## src/rtl/udma_spim_defines.sv

```systemverilog
// uDMA SPI master command opcodes shared by the register interface,
// the controller and the hardware command generator.
`ifndef UDMA_SPIM_DEFINES_SV
`define UDMA_SPIM_DEFINES_SV

`define SPI_CMD_CFG       4'b0000
`define SPI_CMD_SOT       4'b0001
`define SPI_CMD_SEND_CMD  4'b0010
`define SPI_CMD_SEND_ADDR 4'b0011
`define SPI_CMD_DUMMY     4'b0100
`define SPI_CMD_WAIT      4'b0101
`define SPI_CMD_TX_DATA   4'b0110
`define SPI_CMD_RX_DATA   4'b0111
`define SPI_CMD_RPT       4'b1000
`define SPI_CMD_EOT       4'b1001
`define SPI_CMD_RPT_END   4'b1010
`define SPI_CMD_RX_CHECK  4'b1011
`define SPI_CMD_FULL_DUPL 4'b1100
`define SPI_CMD_SETUP_UCA 4'b1101
`define SPI_CMD_SETUP_UCS 4'b1110

`endif

```

## src/rtl/udma_spim_cmd_gen_pkg.sv

```systemverilog
// Types and word builders for the uDMA SPI master command generator.
// Callers pass fields already zero-extended to their word slot width.
`include "udma_spim_defines.sv"

package udma_spim_cmd_gen_pkg;

    typedef enum logic [3:0] {
        ST_IDLE,
        ST_UCA,
        ST_UCS,
        ST_SOT,
        ST_CMD,
        ST_ADDR,
        ST_ADDR_RAW,
        ST_DUMMY,
        ST_DATA,
        ST_EOT
    } state_e;

    localparam int unsigned CMD_BITS  = 7;
    localparam int unsigned ADDR_BITS = 23;

    function automatic logic [31:0] word_uca(
        input logic        txrxn,
        input logic [26:0] buf_addr
    );
        return {`SPI_CMD_SETUP_UCA, txrxn, buf_addr};
    endfunction

    function automatic logic [31:0] word_ucs(
        input logic        txrxn,
        input logic [1:0]  ds,
        input logic [24:0] size
    );
        return {`SPI_CMD_SETUP_UCS, txrxn, ds, size};
    endfunction

    function automatic logic [31:0] word_sot(input logic [1:0] cs);
        return {`SPI_CMD_SOT, 26'd0, cs};
    endfunction

    function automatic logic [31:0] word_cmd(
        input logic       qpi,
        input logic [7:0] opcode
    );
        return {`SPI_CMD_SEND_CMD, qpi, 7'd0, 4'(CMD_BITS), 8'd0, opcode};
    endfunction

    function automatic logic [31:0] word_addr(input logic qpi);
        return {`SPI_CMD_SEND_ADDR, qpi, 6'd0, 5'(ADDR_BITS), 16'd0};
    endfunction

    function automatic logic [31:0] word_addr_raw(input logic [31:0] addr);
        return {8'h00, addr[23:0]};
    endfunction

    function automatic logic [31:0] word_dummy(input logic [4:0] dummy);
        return {`SPI_CMD_DUMMY, 7'd0, dummy - 5'd1, 16'd0};
    endfunction

    function automatic logic [31:0] word_data(
        input logic        txrxn,
        input logic        qpi,
        input logic [26:0] size_m1
    );
        logic [3:0] op;
        op = txrxn ? `SPI_CMD_TX_DATA : `SPI_CMD_RX_DATA;
        return {op, qpi, size_m1};
    endfunction

    function automatic logic [31:0] word_eot(input logic evt);
        return {`SPI_CMD_EOT, 27'd0, evt};
    endfunction

    // Skipped phases are resolved here so the FSM never visits them.
    function automatic state_e next_state(
        input state_e st,
        input logic   size_nz,
        input logic   addr_en,
        input logic   dummy_nz
    );
        state_e after_addr;
        after_addr = dummy_nz ? ST_DUMMY : (size_nz ? ST_DATA : ST_EOT);
        unique case (st)
            ST_IDLE:     return size_nz ? ST_UCA : ST_SOT;
            ST_UCA:      return ST_UCS;
            ST_UCS:      return ST_SOT;
            ST_SOT:      return ST_CMD;
            ST_CMD:      return addr_en ? ST_ADDR : after_addr;
            ST_ADDR:     return ST_ADDR_RAW;
            ST_ADDR_RAW: return after_addr;
            ST_DUMMY:    return size_nz ? ST_DATA : ST_EOT;
            ST_DATA:     return ST_EOT;
            default:     return ST_IDLE;
        endcase
    endfunction

endpackage

```

## src/rtl/udma_spim_cmd_gen.sv

```systemverilog
// Turns one flash transfer request into the uDMA SPI command word stream.
// state_q names the word currently presented on cmd_o.
module udma_spim_cmd_gen
    import udma_spim_cmd_gen_pkg::*;
#(
    parameter int unsigned L2_AWIDTH_NOAL = 12,
    parameter int unsigned TRANS_SIZE     = 16
) (
    input  logic                      clk_i,
    input  logic                      rstn_i,
    input  logic                      clear_i,
    input  logic                      req_valid_i,
    output logic                      req_ready_o,
    input  logic                      req_txrxn_i,
    input  logic [L2_AWIDTH_NOAL-1:0] req_buf_addr_i,
    input  logic [TRANS_SIZE-1:0]     req_size_i,
    input  logic [1:0]                req_ds_i,
    input  logic [1:0]                req_cs_i,
    input  logic                      req_qpi_i,
    input  logic [7:0]                req_opcode_i,
    input  logic                      req_addr_en_i,
    input  logic [31:0]               req_flash_addr_i,
    input  logic [4:0]                req_dummy_i,
    input  logic                      req_eot_evt_i,
    output logic [31:0]               cmd_o,
    output logic                      cmd_valid_o,
    input  logic                      cmd_ready_i,
    output logic                      busy_o,
    output logic                      done_o
);

    state_e                    state_q, state_d, nxt;
    logic [31:0]               cmd_q, cmd_d, word;
    logic                      cmd_valid_q, cmd_valid_d;
    logic                      done_q, done_d;

    logic                      txrxn_q;
    logic [L2_AWIDTH_NOAL-1:0] buf_addr_q;
    logic [TRANS_SIZE-1:0]     size_q;
    logic [1:0]                ds_q;
    logic [1:0]                cs_q;
    logic                      qpi_q;
    logic [7:0]                opcode_q;
    logic                      addr_en_q;
    logic [31:0]               flash_addr_q;
    logic [4:0]                dummy_q;
    logic                      eot_evt_q;

    logic                      capture, fire;
    logic                      sel_txrxn, sel_qpi, sel_addr_en, sel_evt;
    logic [L2_AWIDTH_NOAL-1:0] sel_buf_addr;
    logic [TRANS_SIZE-1:0]     sel_size, sel_size_m1;
    logic [1:0]                sel_ds, sel_cs;
    logic [7:0]                sel_opcode;
    logic [31:0]               sel_flash_addr;
    logic [4:0]                sel_dummy;

    assign capture = req_valid_i && (state_q == ST_IDLE);
    assign fire    = cmd_valid_q && cmd_ready_i;

    // The first word is built from the live request, later ones from the copy.
    always_comb begin
        sel_txrxn      = capture ? req_txrxn_i      : txrxn_q;
        sel_buf_addr   = capture ? req_buf_addr_i   : buf_addr_q;
        sel_size       = capture ? req_size_i       : size_q;
        sel_ds         = capture ? req_ds_i         : ds_q;
        sel_cs         = capture ? req_cs_i         : cs_q;
        sel_qpi        = capture ? req_qpi_i        : qpi_q;
        sel_opcode     = capture ? req_opcode_i     : opcode_q;
        sel_addr_en    = capture ? req_addr_en_i    : addr_en_q;
        sel_flash_addr = capture ? req_flash_addr_i : flash_addr_q;
        sel_dummy      = capture ? req_dummy_i      : dummy_q;
        sel_evt        = capture ? req_eot_evt_i    : eot_evt_q;
        sel_size_m1    = sel_size - TRANS_SIZE'(1);
    end

    always_comb begin
        nxt = next_state(capture ? ST_IDLE : state_q,
                         |sel_size, sel_addr_en, |sel_dummy);
        word = 32'd0;
        unique case (nxt)
            ST_UCA:      word = word_uca(sel_txrxn, 27'(sel_buf_addr));
            ST_UCS:      word = word_ucs(sel_txrxn, sel_ds, 25'(sel_size));
            ST_SOT:      word = word_sot(sel_cs);
            ST_CMD:      word = word_cmd(sel_qpi, sel_opcode);
            ST_ADDR:     word = word_addr(sel_qpi);
            ST_ADDR_RAW: word = word_addr_raw(sel_flash_addr);
            ST_DUMMY:    word = word_dummy(sel_dummy);
            ST_DATA:     word = word_data(sel_txrxn, sel_qpi,
                                          27'(sel_size_m1));
            ST_EOT:      word = word_eot(sel_evt);
            default:     word = 32'd0;
        endcase
    end

    always_comb begin
        state_d     = state_q;
        cmd_d       = cmd_q;
        cmd_valid_d = cmd_valid_q;
        done_d      = 1'b0;
        if (clear_i) begin
            state_d     = ST_IDLE;
            cmd_d       = 32'd0;
            cmd_valid_d = 1'b0;
        end else if (capture || fire) begin
            state_d     = nxt;
            cmd_d       = word;
            cmd_valid_d = (nxt != ST_IDLE);
            done_d      = fire && (state_q == ST_EOT);
        end
    end

    always_ff @(posedge clk_i or negedge rstn_i) begin
        if (!rstn_i) begin
            state_q      <= ST_IDLE;
            cmd_q        <= 32'd0;
            cmd_valid_q  <= 1'b0;
            done_q       <= 1'b0;
            txrxn_q      <= 1'b0;
            buf_addr_q   <= '0;
            size_q       <= '0;
            ds_q         <= 2'd0;
            cs_q         <= 2'd0;
            qpi_q        <= 1'b0;
            opcode_q     <= 8'd0;
            addr_en_q    <= 1'b0;
            flash_addr_q <= 32'd0;
            dummy_q      <= 5'd0;
            eot_evt_q    <= 1'b0;
        end else begin
            state_q     <= state_d;
            cmd_q       <= cmd_d;
            cmd_valid_q <= cmd_valid_d;
            done_q      <= done_d;
            if (capture && !clear_i) begin
                txrxn_q      <= req_txrxn_i;
                buf_addr_q   <= req_buf_addr_i;
                size_q       <= req_size_i;
                ds_q         <= req_ds_i;
                cs_q         <= req_cs_i;
                qpi_q        <= req_qpi_i;
                opcode_q     <= req_opcode_i;
                addr_en_q    <= req_addr_en_i;
                flash_addr_q <= req_flash_addr_i;
                dummy_q      <= req_dummy_i;
                eot_evt_q    <= req_eot_evt_i;
            end
        end
    end

    assign cmd_o       = cmd_q;
    assign cmd_valid_o = cmd_valid_q;
    assign done_o      = done_q;
    assign busy_o      = (state_q != ST_IDLE);
    assign req_ready_o = (state_q == ST_IDLE);

endmodule

```

## config.mk

```make
export PLATFORM = ihp-sg13g2
export DESIGN_NAME = udma_spim_cmd_gen
export DESIGN_NICKNAME = d
export VERILOG_FILES = /design/src/rtl/udma_spim_cmd_gen_pkg.sv /design/src/rtl/udma_spim_cmd_gen.sv
export VERILOG_INCLUDE_DIRS = /design/src /design/src/rtl
export SDC_FILE = /design/constraint.sdc
export NUM_CORES = 1
export LEC_CHECK = 0
export ABC_CLOCK_PERIOD_IN_PS = 3430
export BUFFER_PORTS_ARGS = -buffer_cell sg13g2_buf_1
export CORE_MARGIN = 20
export CORE_UTILIZATION = 45
export CTS_CLUSTER_DIAMETER = 120
export CTS_CLUSTER_SIZE = 4
export DETAILED_ROUTE_END_ITERATION = 6
export PLACE_DENSITY = 0.68
export SLEW_MARGIN = 5
export SYNTH_ARGS = -nofsm -noshare
export SYNTH_HDL_FRONTEND = slang
export SYNTH_SLANG_ARGS = --single-unit
```

## constraint.sdc

```tcl
create_clock -name clk_i -period 3.43 [get_ports clk_i]
set_input_delay 0.686 -clock clk_i [delete_from_list [all_inputs] [get_ports clk_i]]
set_output_delay 0.686 -clock clk_i [all_outputs]
set_load 0.01 [all_outputs]
```

## ihp-sg13g2_excerpts/config.mk

```make
# Some lines of ihp-sg13g2/config.mk
# The design's config.mk overrides what is set with ?=.
export DONT_USE_CELLS += \
sg13g2_lgcp_1 \
sg13g2_sighold \
sg13g2_slgcp_1 \
sg13g2_dfrbp_2
export IO_PLACER_V ?= Metal2
export IO_PLACER_H ?= Metal3
export CORE_MARGIN ?= 17.5
export PLACE_DENSITY ?= 0.65
export MIN_ROUTING_LAYER    ?= Metal2
export MAX_ROUTING_LAYER    ?= Metal5
```

## ihp-sg13g2_excerpts/tech.lef

```lef
# Some lines of ihp-sg13g2/lef/sg13g2_tech.lef
LAYER Metal1
  TYPE ROUTING ;
  DIRECTION HORIZONTAL ;
  PITCH 0.42 ;
  WIDTH 0.16 ;
END Metal1
LAYER Metal2
  TYPE ROUTING ;
  DIRECTION VERTICAL ;
  PITCH 0.48 ;
  WIDTH 0.20 ;
END Metal2
LAYER Metal3
  TYPE ROUTING ;
  DIRECTION HORIZONTAL ;
  PITCH 0.42 ;
  WIDTH 0.20 ;
END Metal3
LAYER Metal4
  TYPE ROUTING ;
  DIRECTION VERTICAL ;
  PITCH 0.48 ;
  WIDTH 0.20 ;
END Metal4
LAYER Metal5
  TYPE ROUTING ;
  DIRECTION HORIZONTAL ;
  PITCH 0.42 ;
  WIDTH 0.20 ;
END Metal5
# Some lines of ihp-sg13g2/lef/sg13g2_stdcell.lef
SITE CoreSite
  CLASS CORE ;
  SIZE 0.48 BY 3.78 ;
END CoreSite
```

## ihp-sg13g2_excerpts/setRC.tcl

```tcl
# Some lines of ihp-sg13g2/setRC.tcl
# kohm/um and pF/um, for estimates until the routed wires are extracted.
set_layer_rc -layer Metal2 -resistance 2.53519E-03 -capacitance 1.69121E-04
set_layer_rc -layer Metal3 -resistance 1.54329E-03 -capacitance 1.82832E-04
set_layer_rc -layer Metal4 -resistance 6.31424E-04 -capacitance 1.66454E-04
set_layer_rc -layer Metal5 -resistance 6.84051E-04 -capacitance 8.57431E-05
set_wire_rc -signal -resistance 2.07259E-03 -capacitance 1.73072E-04
set_wire_rc -clock -resistance 2.48603E-03 -capacitance 1.44812E-04
```

## ihp-sg13g2_excerpts/cells.lib

```liberty
/* An excerpt, not the whole library; the values are those that the flow read. It holds, for a
   selection of cell families, the type with the most total area after synthesis of the first run.
   It also covers part of the worst setup path after synthesis of the first run. Some of that path's
   arcs have their delay table, in full. Where several tables fit an arc's edges, the slowest sets
   its delay; tables that set no delay on this path are left out. Everything else is left out. */
/* ihp-sg13g2/lib/sg13g2_stdcell_typ_1p20V_25C.lib */
library (sg13g2_stdcell_typ_1p20V_25C) {
  delay_model : table_lookup;
  capacitive_load_unit (1,pf);
  leakage_power_unit : "1pW";
  time_unit : "1ns";
  voltage_unit : "1V";
  nom_temperature : 25;
  nom_voltage : 1.2;
  operating_conditions (sg13g2_stdcell_typ_1p20V_25C) {
    process : 1;
    temperature : 25;
    voltage : 1.2;
  }
  lu_table_template (TIMING_DELAY_7x7ds1) {
    variable_1 : input_net_transition;
    variable_2 : total_output_net_capacitance;
  }
  cell (sg13g2_a22oi_1) {
    area : 10.8486;
    pin (Y) {
      direction : "output";
      function : "!((A1*A2)+(B1*B2))";
      timing () {
        related_pin : "A1";
        timing_sense : negative_unate;
        timing_type : combinational;
        when : "(A2 * B1)";
        cell_fall (TIMING_DELAY_7x7ds1) {
          index_1 ("0.0186, 0.0966, 0.174, 0.3294, 0.6408, 1.263, 2.5074");
          index_2 ("0.001, 0.0234, 0.039, 0.0648, 0.108, 0.18, 0.3");
          values ( \
            "0.0444888, 0.13967, 0.203851, 0.309468, 0.486088, 0.779738, 1.26916", \
            "0.0760862, 0.181709, 0.246306, 0.351995, 0.528418, 0.822452, 1.31172", \
            "0.0964667, 0.219119, 0.286968, 0.394017, 0.570446, 0.864198, 1.35382", \
            "0.125164, 0.278817, 0.357611, 0.473245, 0.653671, 0.947439, 1.43627", \
            "0.165257, 0.368365, 0.467166, 0.605635, 0.80794, 1.11461, 1.60538", \
            "0.218782, 0.495993, 0.626001, 0.805434, 1.05386, 1.40935, 1.93562", \
            "0.289321, 0.667657, 0.847273, 1.08691, 1.41549, 1.86299, 2.49097" \
          );
        }
      }
    }
    pin (A1) {
      direction : "input";
      capacitance : 0.00310361;
    }
    pin (A2) {
      direction : "input";
      capacitance : 0.00309569;
    }
    pin (B1) {
      direction : "input";
      capacitance : 0.00303787;
    }
    pin (B2) {
      direction : "input";
      capacitance : 0.00301539;
    }
  }
  cell (sg13g2_dfrbpq_1) {
    area : 48.9888;
    cell_leakage_power : 510.516;
    pin (Q) {
      direction : "output";
      function : "IQ";
    }
    pin (CLK) {
      direction : "input";
      capacitance : 0.00276968;
    }
    pin (D) {
      direction : "input";
      capacitance : 0.00141962;
    }
    pin (RESET_B) {
      direction : "input";
      capacitance : 0.00508666;
    }
    ff (IQ,IQN) {
      clear : "RESET_B'";
      clocked_on : "CLK";
      next_state : "D";
    }
  }
  cell (sg13g2_mux2_1) {
    area : 18.144;
    cell_leakage_power : 246.339;
    pin (X) {
      direction : "output";
      function : "(!S*A0)+(S*A1)";
    }
    pin (A0) {
      direction : "input";
      capacitance : 0.00278055;
    }
    pin (A1) {
      direction : "input";
      capacitance : 0.00288461;
    }
    pin (S) {
      direction : "input";
      capacitance : 0.00505031;
    }
  }
  cell (sg13g2_nor2_2) {
    area : 10.8864;
    pin (Y) {
      direction : "output";
      function : "!(A+B)";
      timing () {
        related_pin : "A";
        timing_sense : negative_unate;
        timing_type : combinational;
        cell_rise (TIMING_DELAY_7x7ds1) {
          index_1 ("0.0186, 0.0966, 0.174, 0.3294, 0.6408, 1.263, 2.5074");
          index_2 ("0.001, 0.0234, 0.039, 0.0648, 0.108, 0.18, 0.3");
          values ( \
            "0.0393946, 0.106203, 0.15156, 0.226241, 0.351065, 0.55913, 0.905332", \
            "0.0627281, 0.136898, 0.183051, 0.258155, 0.383367, 0.591488, 0.938075", \
            "0.0745904, 0.16073, 0.209575, 0.286174, 0.411712, 0.620061, 0.966714", \
            "0.0886413, 0.198483, 0.254663, 0.338018, 0.468399, 0.678387, 1.02547", \
            "0.103554, 0.253653, 0.325128, 0.424193, 0.570256, 0.792368, 1.14477", \
            "0.12346, 0.326083, 0.422011, 0.551189, 0.728166, 0.984079, 1.36435", \
            "0.151259, 0.4223, 0.551574, 0.725507, 0.961217, 1.27751, 1.72753" \
          );
        }
      }
    }
    pin (A) {
      direction : "input";
      capacitance : 0.00580332;
    }
    pin (B) {
      direction : "input";
      capacitance : 0.00560432;
    }
  }
  cell (sg13g2_o21ai_1) {
    area : 9.072;
    cell_leakage_power : 126.64;
    pin (Y) {
      direction : "output";
      function : "!((A1+A2)*B1)";
    }
    pin (A1) {
      direction : "input";
      capacitance : 0.00337155;
    }
    pin (A2) {
      direction : "input";
      capacitance : 0.0033406;
    }
    pin (B1) {
      direction : "input";
      capacitance : 0.00320963;
    }
  }
}
```

* The excerpt's cells in the synthesized netlist of the first run
Cells by type:
- dfrbpq_1 | number 110, total area 5388.8 um2
- mux2_1 | number 104, total area 1887.0 um2
- o21ai_1 | number 50, total area 453.6 um2
- a22oi_1 | number 24, total area 260.4 um2
- nor2_2 | number 2, total area 21.8 um2
- other types (31) | number 281, total area 2752.4 um2
- total | number 571, total area 10763.9 um2

* Slew, load and delay along the worst setup path after synthesis of the first run
Ideal clock, no wire load.
Launch: path type input to register, input arrival 0.6860 ns
Arcs:
- buf_4 | timing arc A -> X, edges fall -> fall, slew at the input 0.0000 ns, fanout 6, load 0.0203 pF, cell delay 0.0668 ns, output arrival 0.7528 ns
- or4_1 | timing arc A -> X, edges fall -> fall, slew at the input 0.0298 ns, fanout 4, load 0.0143 pF, cell delay 0.2417 ns, output arrival 0.9946 ns
- nor3_2 | timing arc C -> Y, edges fall -> rise, slew at the input 0.0781 ns, fanout 2, load 0.0058 pF, cell delay 0.0864 ns, output arrival 1.0809 ns
- a221oi_1 | timing arc B1 -> Y, edges rise -> fall, slew at the input 0.0818 ns, fanout 2, load 0.0060 pF, cell delay 0.0946 ns, output arrival 1.1755 ns
- a21o_1 | timing arc A2 -> X, edges fall -> fall, slew at the input 0.0860 ns, fanout 1, load 0.0036 pF, cell delay 0.1350 ns, output arrival 1.3104 ns
- buf_4 | timing arc A -> X, edges fall -> fall, slew at the input 0.0296 ns, fanout 7, load 0.0224 pF, cell delay 0.0826 ns, output arrival 1.3931 ns
- nor2_2 | timing arc A -> Y, edges fall -> rise, slew at the input 0.0323 ns, fanout 4, load 0.0112 pF, cell delay 0.0746 ns, output arrival 1.4677 ns
- and3_1 | timing arc C -> X, edges rise -> rise, slew at the input 0.0656 ns, fanout 1, load 0.0087 pF, cell delay 0.1466 ns, output arrival 1.6142 ns
- buf_8 | timing arc A -> X, edges rise -> rise, slew at the input 0.0548 ns, fanout 4, load 0.0263 pF, cell delay 0.0834 ns, output arrival 1.6976 ns
- buf_16 | timing arc A -> X, edges rise -> rise, slew at the input 0.0282 ns, fanout 10, load 0.0312 pF, cell delay 0.0666 ns, output arrival 1.7642 ns
- a22oi_1 | timing arc A1 -> Y, edges rise -> fall, slew at the input 0.0222 ns, fanout 1, load 0.0030 pF, cell delay 0.0543 ns, output arrival 1.8185 ns
- a221oi_1 | timing arc B2 -> Y, edges fall -> rise, slew at the input 0.0539 ns, fanout 1, load 0.0014 pF, cell delay 0.1241 ns, output arrival 1.9426 ns
End of the path: arrival time 1.9426 ns, required time 3.2917 ns, setup slack 1.3492 ns

==> flow_metrics.env, run 1 <==
export IMPL_ir_worst_vdd_uv=10700
export IMPL_worst_slew_pin_slew_ps=414
export IMPL_synth_seq_cells=110
export IMPL_die_x_microns=195
export IMPL_drt_total_wl_mm=23.5
export IMPL_grt_max_degree=17
export IMPL_status="finished with violations"
export IMPL_worstPathRequired_ps=3590
export IMPL_synth_nets=657
export IMPL_max_stage_delay_ps=290
export IMPL_rsz0062_at_grt="false"
export IMPL_r2r_end="cmd_o[7]$_DFFE_PN0P_"
export IMPL_die_area_sq_um=37900
export IMPL_cp_start_kind="input pin"
export IMPL_ys_types=36
export IMPL_grt_busiest_layer="Metal2"
export IMPL_crit_buf_inv=3
export IMPL_violations="fanout limit"
export IMPL_leakagePower_nw=761
export IMPL_drive_above_1_share=0.0363
export IMPL_clock_sinks=110
export IMPL_nets=802
export IMPL_drc=0
export IMPL_slowest_stage="o21ai_1"
export IMPL_ioPinCount=122
export IMPL_multi_input_area_sq_um=4740
export IMPL_htreeDepth=4
export IMPL_slew_viol_final=0
export IMPL_grt_use_metal2=0.204
export IMPL_cp_end_kind="flip-flop"
export IMPL_min_period_ps=2500
export IMPL_powerDensity_nw_per_um2=454
export IMPL_yosysSeqAreaShare=0.501
export IMPL_whs_path_depth=2
export IMPL_cp_top_family="simple AND/OR/NAND/NOR gates"
export IMPL_cts_tree="built"
export IMPL_synth_area_sq_um=10800
export IMPL_arrival_ps=2660
export IMPL_antenna_left=0
export IMPL_via_per_inst=6.75
export IMPL_worstHoldEndpoint="cmd_o[22]$_DFFE_PN0P_"
export IMPL_slew_headroom=0.835
export IMPL_io_buffers=112
export IMPL_drv_fanout=1
export IMPL_cts_hold_buf=0
export IMPL_synth_warning_count=1
export IMPL_skew_ps=11.6
export IMPL_grt_antenna_before_repair=0
export IMPL_clk_path_buf_depth=2
export IMPL_grt_util_metal4=0
export IMPL_fp_dieH_microns=195
export IMPL_fmax_ghz=0.400
export IMPL_row_count=40
export IMPL_place_ws_ps=682
export IMPL_cp_depth=11
export IMPL_maxCapViolations=0
export IMPL_tns_ps=0
export IMPL_hp_start="cmd_o[22]$_DFFE_PN0P_"
export IMPL_fillerInstances=1286
export IMPL_cts_resized=0
export IMPL_timing_rr_start="state_q[2]$_DFFE_PN0P_"
export IMPL_period_share=0.729
export IMPL_layout_commonest_cell="buf_1"
export IMPL_final_cell_mix="buf_1 (174), dfrbpq_1 (110), mux2_1 (104)"
export IMPL_drt_iter0_drc=363
export IMPL_place_congestion=0.529
export IMPL_final_util=0.527
export IMPL_insertion_delay_ps=310
export IMPL_initial_utilization=0.462
export IMPL_setup_viol=0
export IMPL_fin_ws_ps=929
export IMPL_post_drt_wl_per_cell_microns=32.8
export IMPL_hold_viol=0
export IMPL_cp_common_cell="buf_1"
export IMPL_clkTransAtPathRegs_ps=30
export IMPL_hp_class="reg2reg"
export IMPL_antenna_cells=0
export IMPL_seqCellArea_sq_um=5390
export IMPL_path_cells="buf_1, nor2b_1, nand2_2, buf_1, a221oi_1, o21ai_1, nor2_2, and3_1, buf_1, a221oi_1, nor3_1"
export IMPL_first_pass_iters=4
export IMPL_cts_buffers=17
export IMPL_syn_inst=571
export IMPL_cts_setup_buffers=0
export IMPL_avgSynthCellArea_sq_um=18.9
export IMPL_coreArea_sq_um=23300
export IMPL_grt_usage=0.0830
export IMPL_rr_worst_depth=10
export IMPL_clockRootBuffer="buf_8"
export IMPL_syn_to_final_growth_pct=14.1
export IMPL_crit_type="in2reg"
export IMPL_vias=4836
export IMPL_dp_hpwl_mm=18.7
export IMPL_overflow=0
export IMPL_cp_max_fo=8
export IMPL_total_power_mw=5.58
export IMPL_grtUsagemetal3=0.136
export IMPL_grt_first_pass_wirelength_mm=35.9
export IMPL_tapCellCount=0
export IMPL_reg2reg_setup_slack_ps=1100
export IMPL_grt_pass1_vias=5080
-- per-stage QoR --
| step | hold WS [ps] | instances | area [sq um] |
|---|---|---|---|
| 4_1_cts | 302 | 716 | 12300 |
| 5_1_grt | 315 | 716 | 12300 |
| 3_5_place_dp | 291 | 697 | 11500 |
| 6_report | 298 | 716 | 12300 |
| 3_3_place_gp | 289 | 697 | 11500 |
| 2_1_floorplan | 288 | 571 | 10800 |
-- report_power, final --
group | total, mW | internal (mW) | switching (mW)
clock network | 1.07 | 0.700 | 0.365
registers | 2.78 | 2.54 | 0.244
logic | 1.73 | 0.834 | 0.898
-- layout make-up --
cell class                 count  area share
inverter                      23      0.0102
clock inverter                 2    0.000886
timing repair buffer         174       0.103
multi-input combinational    389       0.386
tie                            1    0.000591
sequential                   110       0.439
clock buffer                  17      0.0610
-- cells in the mapped netlist --
master	n	share of area
nor4_2	3	0.0061
xor2_1	6	0.0081
nor2_2	2	0.0020
nand4_1	11	0.011
or2_1	2	0.0017
nand2b_1	9	0.0076
and4_1	1	0.0013
dfrbpq_1	110	0.50
nand3_1	15	0.013
a22oi_1	24	0.024
buf_4	4	0.0054
buf_2	13	0.011
a21oi_1	13	0.011
and3_1	1	0.0012
or4_1	1	0.0013
a21o_1	7	0.0083
nand2_1	43	0.029
nor3_1	14	0.012
nor2_1	23	0.016
buf_8	4	0.0088
nor3_2	3	0.0046
nor2b_1	8	0.0067
o21ai_1	50	0.042
buf_16	1	0.0042
mux2_1	104	0.18
and2_1	11	0.0093
xnor2_1	3	0.0040
a221oi_1	19	0.026
or3_1	4	0.0047
mux4_1	1	0.0035
inv_1	23	0.012
nor4_1	8	0.0081
buf_1	26	0.018
tielo	1	0.00067
nand2_2	1	0.0010
nand3b_1	2	0.0024
-- registers in the layout (all words and copies together), names as in the netlist --
register	count
addr_en_q	1
buf_addr_q	12
cmd_o	31
cmd_valid_o	1
cs_q	2
done_o	1
ds_q	2
dummy_q	5
eot_evt_q	1
flash_addr_q	24
opcode_q	8
qpi_q	1
size_q	16
state_q	4
txrxn_q	1
-- worst max path at each step --
stage / from / end / slack, ps
finish: req_valid_i / cmd_o[7]$_DFFE_PN0P_ / 930
global route: req_valid_i / cmd_o[7]$_DFFE_PN0P_ / 760
CTS: req_valid_i / cmd_o[9]$_DFFE_PN0P_ / 990
detailed placement: req_valid_i / cmd_o[9]$_DFFE_PN0P_ / 680
global placement: req_valid_i / cmd_o[9]$_DFFE_PN0P_ / 780
floorplan: req_dummy_i[0] / cmd_o[10]$_DFFE_PN0P_ / 1350
-- logic make-up (layout without fill, tap and decap cells) --
group / Yosys count / after routing / share of synthesized area
and+or+nand+nor: 162 / 162 / 0.138
DFF: 110 / 110 / 0.501
AOI/OAI and AO/OA: 113 / 113 / 0.111
buffers and inverters: 71 / 216 / 0.0585
muxes: 105 / 105 / 0.179
xor gates and xnor gates: 9 / 9 / 0.0121
other: 1 / 1 / 0.000674
-- metal layers --
metal,routed length (microns),vias to the layer above,share of wire
Metal3,10600,151,0.45
Metal1,-,2431,-
Metal5,11,-,0.00047
Metal2,12000,2250,0.51
Metal4,792,4,0.034
-- worst register-to-register path: stages, from the launching register on --
cell	delay [ps]
dfrbpq_1	270
nor3_2	220
nand2_2	110
buf_1	150
a221oi_1	240
o21ai_1	290
nor2_2	150
and3_1	280
buf_1	220
a221oi_1	120
nor3_1	150
No activity file was read; power rests on OpenSTA's default activity.
==> run 2: changes to the inputs <==
--- a/config.mk
+++ b/config.mk
@@ -6,7 +6,8 @@
 export SDC_FILE = /design/constraint.sdc
 export NUM_CORES = 1
 export LEC_CHECK = 0
-export ABC_CLOCK_PERIOD_IN_PS = 3430
+export ABC_AREA = 1
+export ABC_CLOCK_PERIOD_IN_PS = 2350
 export BUFFER_PORTS_ARGS = -buffer_cell sg13g2_buf_1
 export CORE_MARGIN = 20
 export CORE_UTILIZATION = 45
==> constraint.sdc (replaced) <==
create_clock -name clk_i -period 2.35 [get_ports clk_i]
set_input_delay 0.47 -clock clk_i [delete_from_list [all_inputs] [get_ports clk_i]]
set_output_delay 0.47 -clock clk_i [all_outputs]
set_load 0.01 [all_outputs]
==> run 2 against run 1 <==
The flow finishes with violations (fanout limit, setup timing). Clock power grew 44%. Clock skew shrank 2.5 ps. Critical endpoint is now cmd_o[2]$_DFFE_PN0P_. Via count grew 14%. Final cell count grew 38%. Die area shrank 0.59%. Register-to-register slack lost 1400 ps. Flip-flop and latch count is the same.
==> flow_metrics.env, run 2 <==
export IMPL_status="finished with violations"
export IMPL_violations="fanout limit, setup timing"
export IMPL_synth_compound_area_share=0.153
export IMPL_die_area_sq_um=37700
export IMPL_grt_antenna_before_repair=0
export IMPL_dominantRegCellSynth="dfrbpq_1"
export IMPL_swShare=0.279
export IMPL_cts_buffers=17
export IMPL_clockRootBuffer="buf_8"
export IMPL_grt_usage=0.0832
export IMPL_ys_types=29
export IMPL_antenna_cells=0
export IMPL_overflow=0
export IMPL_maxCapViolations=0
export IMPL_synth_area_mux_share=0.0492
export IMPL_crit_type="reg2reg"
export IMPL_worstPathRequired_ps=2530
export IMPL_fp_dieH_microns=194
export IMPL_drive_above_1_share=0.0787
export IMPL_htreeDepth=4
export IMPL_max_stage_delay_ps=180
export IMPL_antenna_left=0
export IMPL_fmax_ghz=0.377
export IMPL_tapCellCount=0
export IMPL_routed_wl_metal4_microns=627
export IMPL_p_int_mw=5.72
export IMPL_min_period_ps=2650
export IMPL_io_buffers=112
export IMPL_synth_warning_count=1
export IMPL_slowest_stage="dfrbpq_1"
export IMPL_arrival_ps=2830
export IMPL_seq_power_share=0.479
export IMPL_drt_total_wl_mm=23.3
export IMPL_cts_tree="built"
export IMPL_ioPinCount=122
export IMPL_yosys_top_cells_count="nand2_1 (137), o21ai_1 (133), dfrbpq_1 (110)"
export IMPL_nets=1077
export IMPL_vias=5505
export IMPL_grt_first_pass_wirelength_mm=35.2
export IMPL_synth_comb_area_leader="simple AND/OR/NAND/NOR gates"
export IMPL_dp_cells=941
export IMPL_place_ws_ps=-339
export IMPL_synth_top_area_frac=0.504
export IMPL_syn_to_final_growth_pct=25.5
export IMPL_clock_sinks=110
export IMPL_clk_path_buf_depth=2
export IMPL_worst_slew_pin_slew_ps=273
export IMPL_hold_viol=0
export IMPL_synth_largest_area_cell="dfrbpq_1"
export IMPL_synth_area_sq_um=10700
export IMPL_syn_inst=718
export IMPL_fin_cells=991
export IMPL_yosys_area_share_simple=0.199
export IMPL_insertion_delay_ps=310
export IMPL_hp_class="reg2reg"
export IMPL_synth_area_leaders="dfrbpq_1 (50%), o21ai_1 (11%), nand2_1 (9.3%)"
export IMPL_cp_top_family="buffers and inverters"
export IMPL_powerDensity_nw_per_um2=592
export IMPL_die_x_microns=194
export IMPL_wl_metal2_mm=12.4
export IMPL_via_per_inst=5.55
export IMPL_fillerInstances=1311
export IMPL_slew_headroom=0.891
export IMPL_yosysSeqAreaShare=0.504
export IMPL_skew_ps=9.02
export IMPL_grt_max_degree=17
export IMPL_comb_power_share=0.326
export IMPL_clkPwrFrac=0.194
export IMPL_avgSynthCellArea_sq_um=14.9
export IMPL_multi_input_area_sq_um=4470
export IMPL_drt_iter0_drc=300
export IMPL_initial_utilization=0.460
export IMPL_cp_max_fo=4
export IMPL_drc=0
export IMPL_grt_pass1_vias=5525
export IMPL_synth_seq_cells=110
export IMPL_drv_fanout=1
export IMPL_first_pass_iters=4
export IMPL_clkTransAtPathRegs_ps=30
export IMPL_cp_end_kind="flip-flop"
export IMPL_place_congestion=0.528
export IMPL_final_cell_mix="buf_1 (274), o21ai_1 (133), nand2_1 (132)"
export IMPL_slew_viol_final=0
export IMPL_cp_start_kind="flip-flop"
export IMPL_crit_buf_inv=20
export IMPL_leakagePower_nw=682
export IMPL_period_share=1.13
export IMPL_wl_metal3_mm=10.3
export IMPL_row_count=40
export IMPL_synth_nets=804
export IMPL_dp_hpwl_mm=18.7
export IMPL_coreArea_sq_um=23200
export IMPL_largest_register_ffs=31
export IMPL_p_switching_mw=2.21
export IMPL_final_util=0.578
export IMPL_synth_xor_area_frac=0.0109
export IMPL_fin_ws_ps=-302
export IMPL_layout_commonest_cell="buf_1"
export IMPL_ir_worst_vdd_uv=11700
export IMPL_seqCellArea_sq_um=5390
export IMPL_yosysMostFrequentCell="nand2_1"
export IMPL_reg2reg_setup_slack_ps=-300
export IMPL_rsz0062_at_grt="true"
export IMPL_cp_common_cell="buf_1"
export IMPL_post_drt_wl_per_cell_microns=23.5
export IMPL_setup_viol=25
-- run 2: cell count changes in the layout (fill, tap and decap cells not counted), moves of 11 or more --
cell,change
buf_2,+14
a21oi_1,+11
buf_1,+100
a221oi_1,-18
nand2_2,+19
mux2_1,-75
nand2_1,+89
o21ai_1,+83
nand3_1,+14
a22oi_1,-12
inv_1,+71
-- run 2: path summary, 6_finish.rpt --
kind / start / endpoint / cells after the start
worst max-delay path: state_q[0]$_DFFE_PN0P_ / cmd_o[2]$_DFFE_PN0P_ / 28
worst min-delay path: buf_addr_q[7]$_DFFE_PN0P_ / buf_addr_q[7]$_DFFE_PN0P_ / 2
worst max register to register: state_q[0]$_DFFE_PN0P_ / cmd_o[2]$_DFFE_PN0P_ / 28
worst min register to register: buf_addr_q[7]$_DFFE_PN0P_ / buf_addr_q[7]$_DFFE_PN0P_ / 2
max in group asynchronous: rstn_i / flash_addr_q[14]$_DFFE_PN0P_ / 4
min in group asynchronous: rstn_i / state_q[1]$_DFFE_PN0P_ / 2
-- run 2: power groups by stage --
| stage | registers [mW] | logic [mW] | clock network [mW] |
|---|---|---|---|
| 5_1_grt | 3.87 | 2.88 | 1.62 |
| 6_report | 3.80 | 2.59 | 1.54 |
| 2_1_floorplan | 3.79 | 1.55 | 0 |
| 3_3_place_gp | 3.82 | 2.35 | 0 |
| 4_1_cts | 3.81 | 2.46 | 1.56 |
| 3_5_place_dp | 3.83 | 2.39 | 0 |
-- run 2: per-stage QoR --
| step | setup TNS (ps) | total power, mW | cell area [sq um] | hold slack (ps) |
|---|---|---|---|---|
| global route | -10390 | 8.37 | 13400 | 304 |
| floorplan | -3080 | 5.34 | 10700 | 266 |
| finish | -3080 | 7.93 | 13400 | 290 |
| CTS | -1500 | 7.83 | 13200 | 290 |
| detailed placement | -6880 | 6.23 | 12300 | 281 |
| global placement | -5120 | 6.17 | 12300 | 277 |
-- run 2: worst min-delay path: cells and delay by family (launching register included) --
| family | cells | cell delay (ps) |
|---|---|---|
| flip-flops | 1 | 170 |
| AND/OR/NAND/NOR | 1 | 40 |
| AO/OA/AOI/OAI | 1 | 40 |
-- run 2: area by class of cell --
class                      count  share of cell area
clock buffer                  17              0.0559
clock inverter                 2            0.000812
inverter                      95              0.0390
multi-input combinational    471               0.333
sequential                   110               0.402
tie                            1            0.000541
timing repair buffer         295               0.169
-- run 2: repair_timing --
item,in CTS,in global routing
hold buffers,0,0
pin swaps,8,10
setup buffers,10,22
endpoints found under the setup margin,23,28
resized for setup,10,13
-- run 2: logic make-up (layout without fill, tap and decap cells) --
family                    count (synthesis)  in the layout
muxes                                    29             29
other                                     1              1
buffers and inverters                   136            409
and+or+nand+nor                         258            258
AOI/OAI and AO/OA                       176            176
DFF                                     110            110
xor gates and xnor gates                  8              8
-- run 2: per-layer routing --
metal,share of wire,vias up,track usage
Metal5,0,-,0
Metal2,0.53,2418,0.205
Metal3,0.44,109,0.135
Metal4,0.027,0,0
Metal1,-,2978,-
==> run 3: changes to the inputs <==
--- a/config.mk
+++ b/config.mk
@@ -15,6 +15,7 @@
 export CTS_CLUSTER_SIZE = 4
 export DETAILED_ROUTE_END_ITERATION = 6
 export PLACE_DENSITY = 0.68
+export RECOVER_POWER = 50
 export SLEW_MARGIN = 5
 export SYNTH_ARGS = -nofsm -noshare
 export SYNTH_HDL_FRONTEND = slang
==> run 3 against run 2 <==
The run still ends with fanout limit, setup timing unresolved. Worst setup slack barely moved. Critical path depth is the same. Highest routed layer unchanged. Sequential share of layout area is essentially flat. Wire length is essentially flat. Flip-flop and latch count unchanged. Register-to-register slack hardly changed. Clock skew did not move. Count of clock-buffer cells in the layout is the same. Fmax about the same. Core utilization is essentially flat.
==> flow_metrics.env, run 3 (synthesized netlist as in run 2, its figures left out) <==
export IMPL_status="finished with violations"
export IMPL_violations="fanout limit, setup timing"
export IMPL_arrival_ps=2830
export IMPL_swShare=0.279
export IMPL_clk_path_buf_depth=2
export IMPL_rr_worst_depth=28
export IMPL_htreeDepth=4
export IMPL_place_congestion=0.528
export IMPL_post_drt_wl_per_cell_microns=23.5
export IMPL_hold_viol=0
export IMPL_slew_viol_final=0
export IMPL_seq_power_share=0.479
export IMPL_syn_to_final_growth_pct=25.5
export IMPL_via_per_inst=5.55
export IMPL_dp_hpwl_mm=18.7
export IMPL_grt_antenna_before_repair=0
export IMPL_top_layer="Metal4"
export IMPL_clock_sinks=110
export IMPL_p_switching_mw=2.21
export IMPL_skew_ps=9.02
export IMPL_wl_metal2_mm=12.4
export IMPL_reg2reg_setup_slack_ps=-300
export IMPL_fp_dieH_microns=194
export IMPL_ioPinCount=122
export IMPL_antenna_cells=0
export IMPL_drt_total_wl_mm=23.3
export IMPL_slew_headroom=0.891
export IMPL_comb_power_share=0.326
export IMPL_row_count=40
export IMPL_setup_viol=25
export IMPL_die_x_microns=194
export IMPL_cp_common_cell="buf_1"
export IMPL_p_int_mw=5.72
export IMPL_largest_register_ffs=31
export IMPL_antenna_left=0
export IMPL_drt_iter0_drc=301
export IMPL_overflow=0
export IMPL_period_share=1.13
export IMPL_hp_class="reg2reg"
export IMPL_drc=0
export IMPL_grt_pass1_vias=5525
export IMPL_layout_commonest_cell="buf_1"
export IMPL_final_cell_mix="buf_1 (276), o21ai_1 (133), nand2_1 (132)"
export IMPL_cp_max_fo=4
export IMPL_maxCapViolations=0
export IMPL_cp_start_kind="flip-flop"
export IMPL_grt_usage=0.0832
export IMPL_ir_worst_vdd_uv=11700
export IMPL_worstPathRequired_ps=2530
export IMPL_place_ws_ps=-339
export IMPL_timing_rr_start="state_q[0]$_DFFE_PN0P_"
export IMPL_hp_start="buf_addr_q[7]$_DFFE_PN0P_"
export IMPL_vias=5504
export IMPL_worst_slew_pin_slew_ps=273
export IMPL_nets=1077
export IMPL_fmax_ghz=0.377
export IMPL_worstHoldEndpoint="buf_addr_q[7]$_DFFE_PN0P_"
export IMPL_fin_cells=991
export IMPL_io_buffers=112
export IMPL_die_area_sq_um=37700
export IMPL_leakagePower_nw=682
export IMPL_cts_tree="built"
export IMPL_r2r_end="cmd_o[2]$_DFFE_PN0P_"
export IMPL_cp_end_kind="flip-flop"
export IMPL_max_stage_delay_ps=180
export IMPL_drive_above_1_share=0.0767
export IMPL_dp_cells=941
export IMPL_whs_path_depth=2
export IMPL_clkTransAtPathRegs_ps=30
export IMPL_cts_buffers=17
export IMPL_min_period_ps=2650
export IMPL_clockRootBuffer="buf_8"
export IMPL_slowest_stage="dfrbpq_1"
export IMPL_wl_metal3_mm=10.3
export IMPL_fillerInstances=1313
export IMPL_tapCellCount=0
export IMPL_drv_fanout=1
export IMPL_fin_ws_ps=-302
export IMPL_grt_first_pass_wirelength_mm=35.2
export IMPL_crit_type="reg2reg"
export IMPL_rsz0062_at_grt="true"
export IMPL_clkPwrFrac=0.194
export IMPL_powerDensity_nw_per_um2=592
export IMPL_grt_max_degree=17
export IMPL_initial_utilization=0.460
export IMPL_first_pass_iters=4
export IMPL_cts_hold_buf=0
export IMPL_coreArea_sq_um=23200
export IMPL_insertion_delay_ps=310
export IMPL_routed_wl_metal4_microns=637
==> run 3: area by class of cell <==
type                            instances  area (sq um)  area share
Clock inverter                          2          10.9    0.000812
Multi-Input combinational cell        471          4470       0.333
Clock buffer                           17           749      0.0559
Sequential cell                       110          5390       0.402
Timing Repair Buffer                  295          2260       0.168
Inverter                               95           523      0.0390
Tie cell                                1          7.26    0.000541
==> run 3: critical path, delay by kind of cell, from the launching register on <==
kind                   cells  cell delay, ps
AO/OA/AOI/OAI              3             310
buffers and inverters     20            1480
flip-flops                 1             180
AND/OR/NAND/NOR            5             540
==> run 3: worst max path at each step <==
stage | start | end | slack, ps | depth (start not counted)
floorplan | req_valid_i | cmd_o[10]$_DFFE_PN0P_ | -160 | 19
global placement | req_valid_i | cmd_o[9]$_DFFE_PN0P_ | -230 | 20
detailed placement | req_valid_i | cmd_o[29]$_DFFE_PN0P_ | -340 | 20
CTS | state_q[2]$_DFFE_PN0P_ | cmd_o[2]$_DFFE_PN0P_ | -110 | 20
global route | state_q[2]$_DFFE_PN0P_ | cmd_o[3]$_DFFE_PN0P_ | -510 | 29
finish | state_q[0]$_DFFE_PN0P_ | cmd_o[2]$_DFFE_PN0P_ | -300 | 28
==> run 3: repair_timing <==
item                       in CTS  in global routing
setup endpoints to repair      23                 28
gates resized for setup        10                 13
setup buffers                  10                 22
pin swaps                       8                 10
==> run 3: metrics by stage <==
step / power [mW] / TNS, ps / area [sq um] / hold WS (ps) / util
final: 7.93 / -3080 / 13400 / 290 / 0.577
after global routing: 8.37 / -10390 / 13400 / 304 / 0.577
after CTS: 7.83 / -1500 / 13200 / 290 / 0.569
after detailed placement: 6.23 / -6880 / 12300 / 281 / 0.531
after global placement: 6.17 / -5120 / 12300 / 277 / 0.531
after floorplan: 5.34 / -3080 / 10700 / 266 / -
==> run 3: per-layer routing <==
layer	GRT usage	up-vias
Metal3	0.135	111
Metal2	0.205	2415
Metal1	-	2978
Metal5	0	-
Metal4	0	0
==> run 3: power groups by stage <==
stage                     Combinational (mW)  Clock [mW]  Sequential (mW)
after floorplan                         1.55           0             3.79
after global placement                  2.35           0             3.82
after detailed placement                2.39           0             3.83
after CTS                               2.46        1.56             3.81
after global routing                    2.88        1.62             3.87
final                                   2.59        1.54             3.80
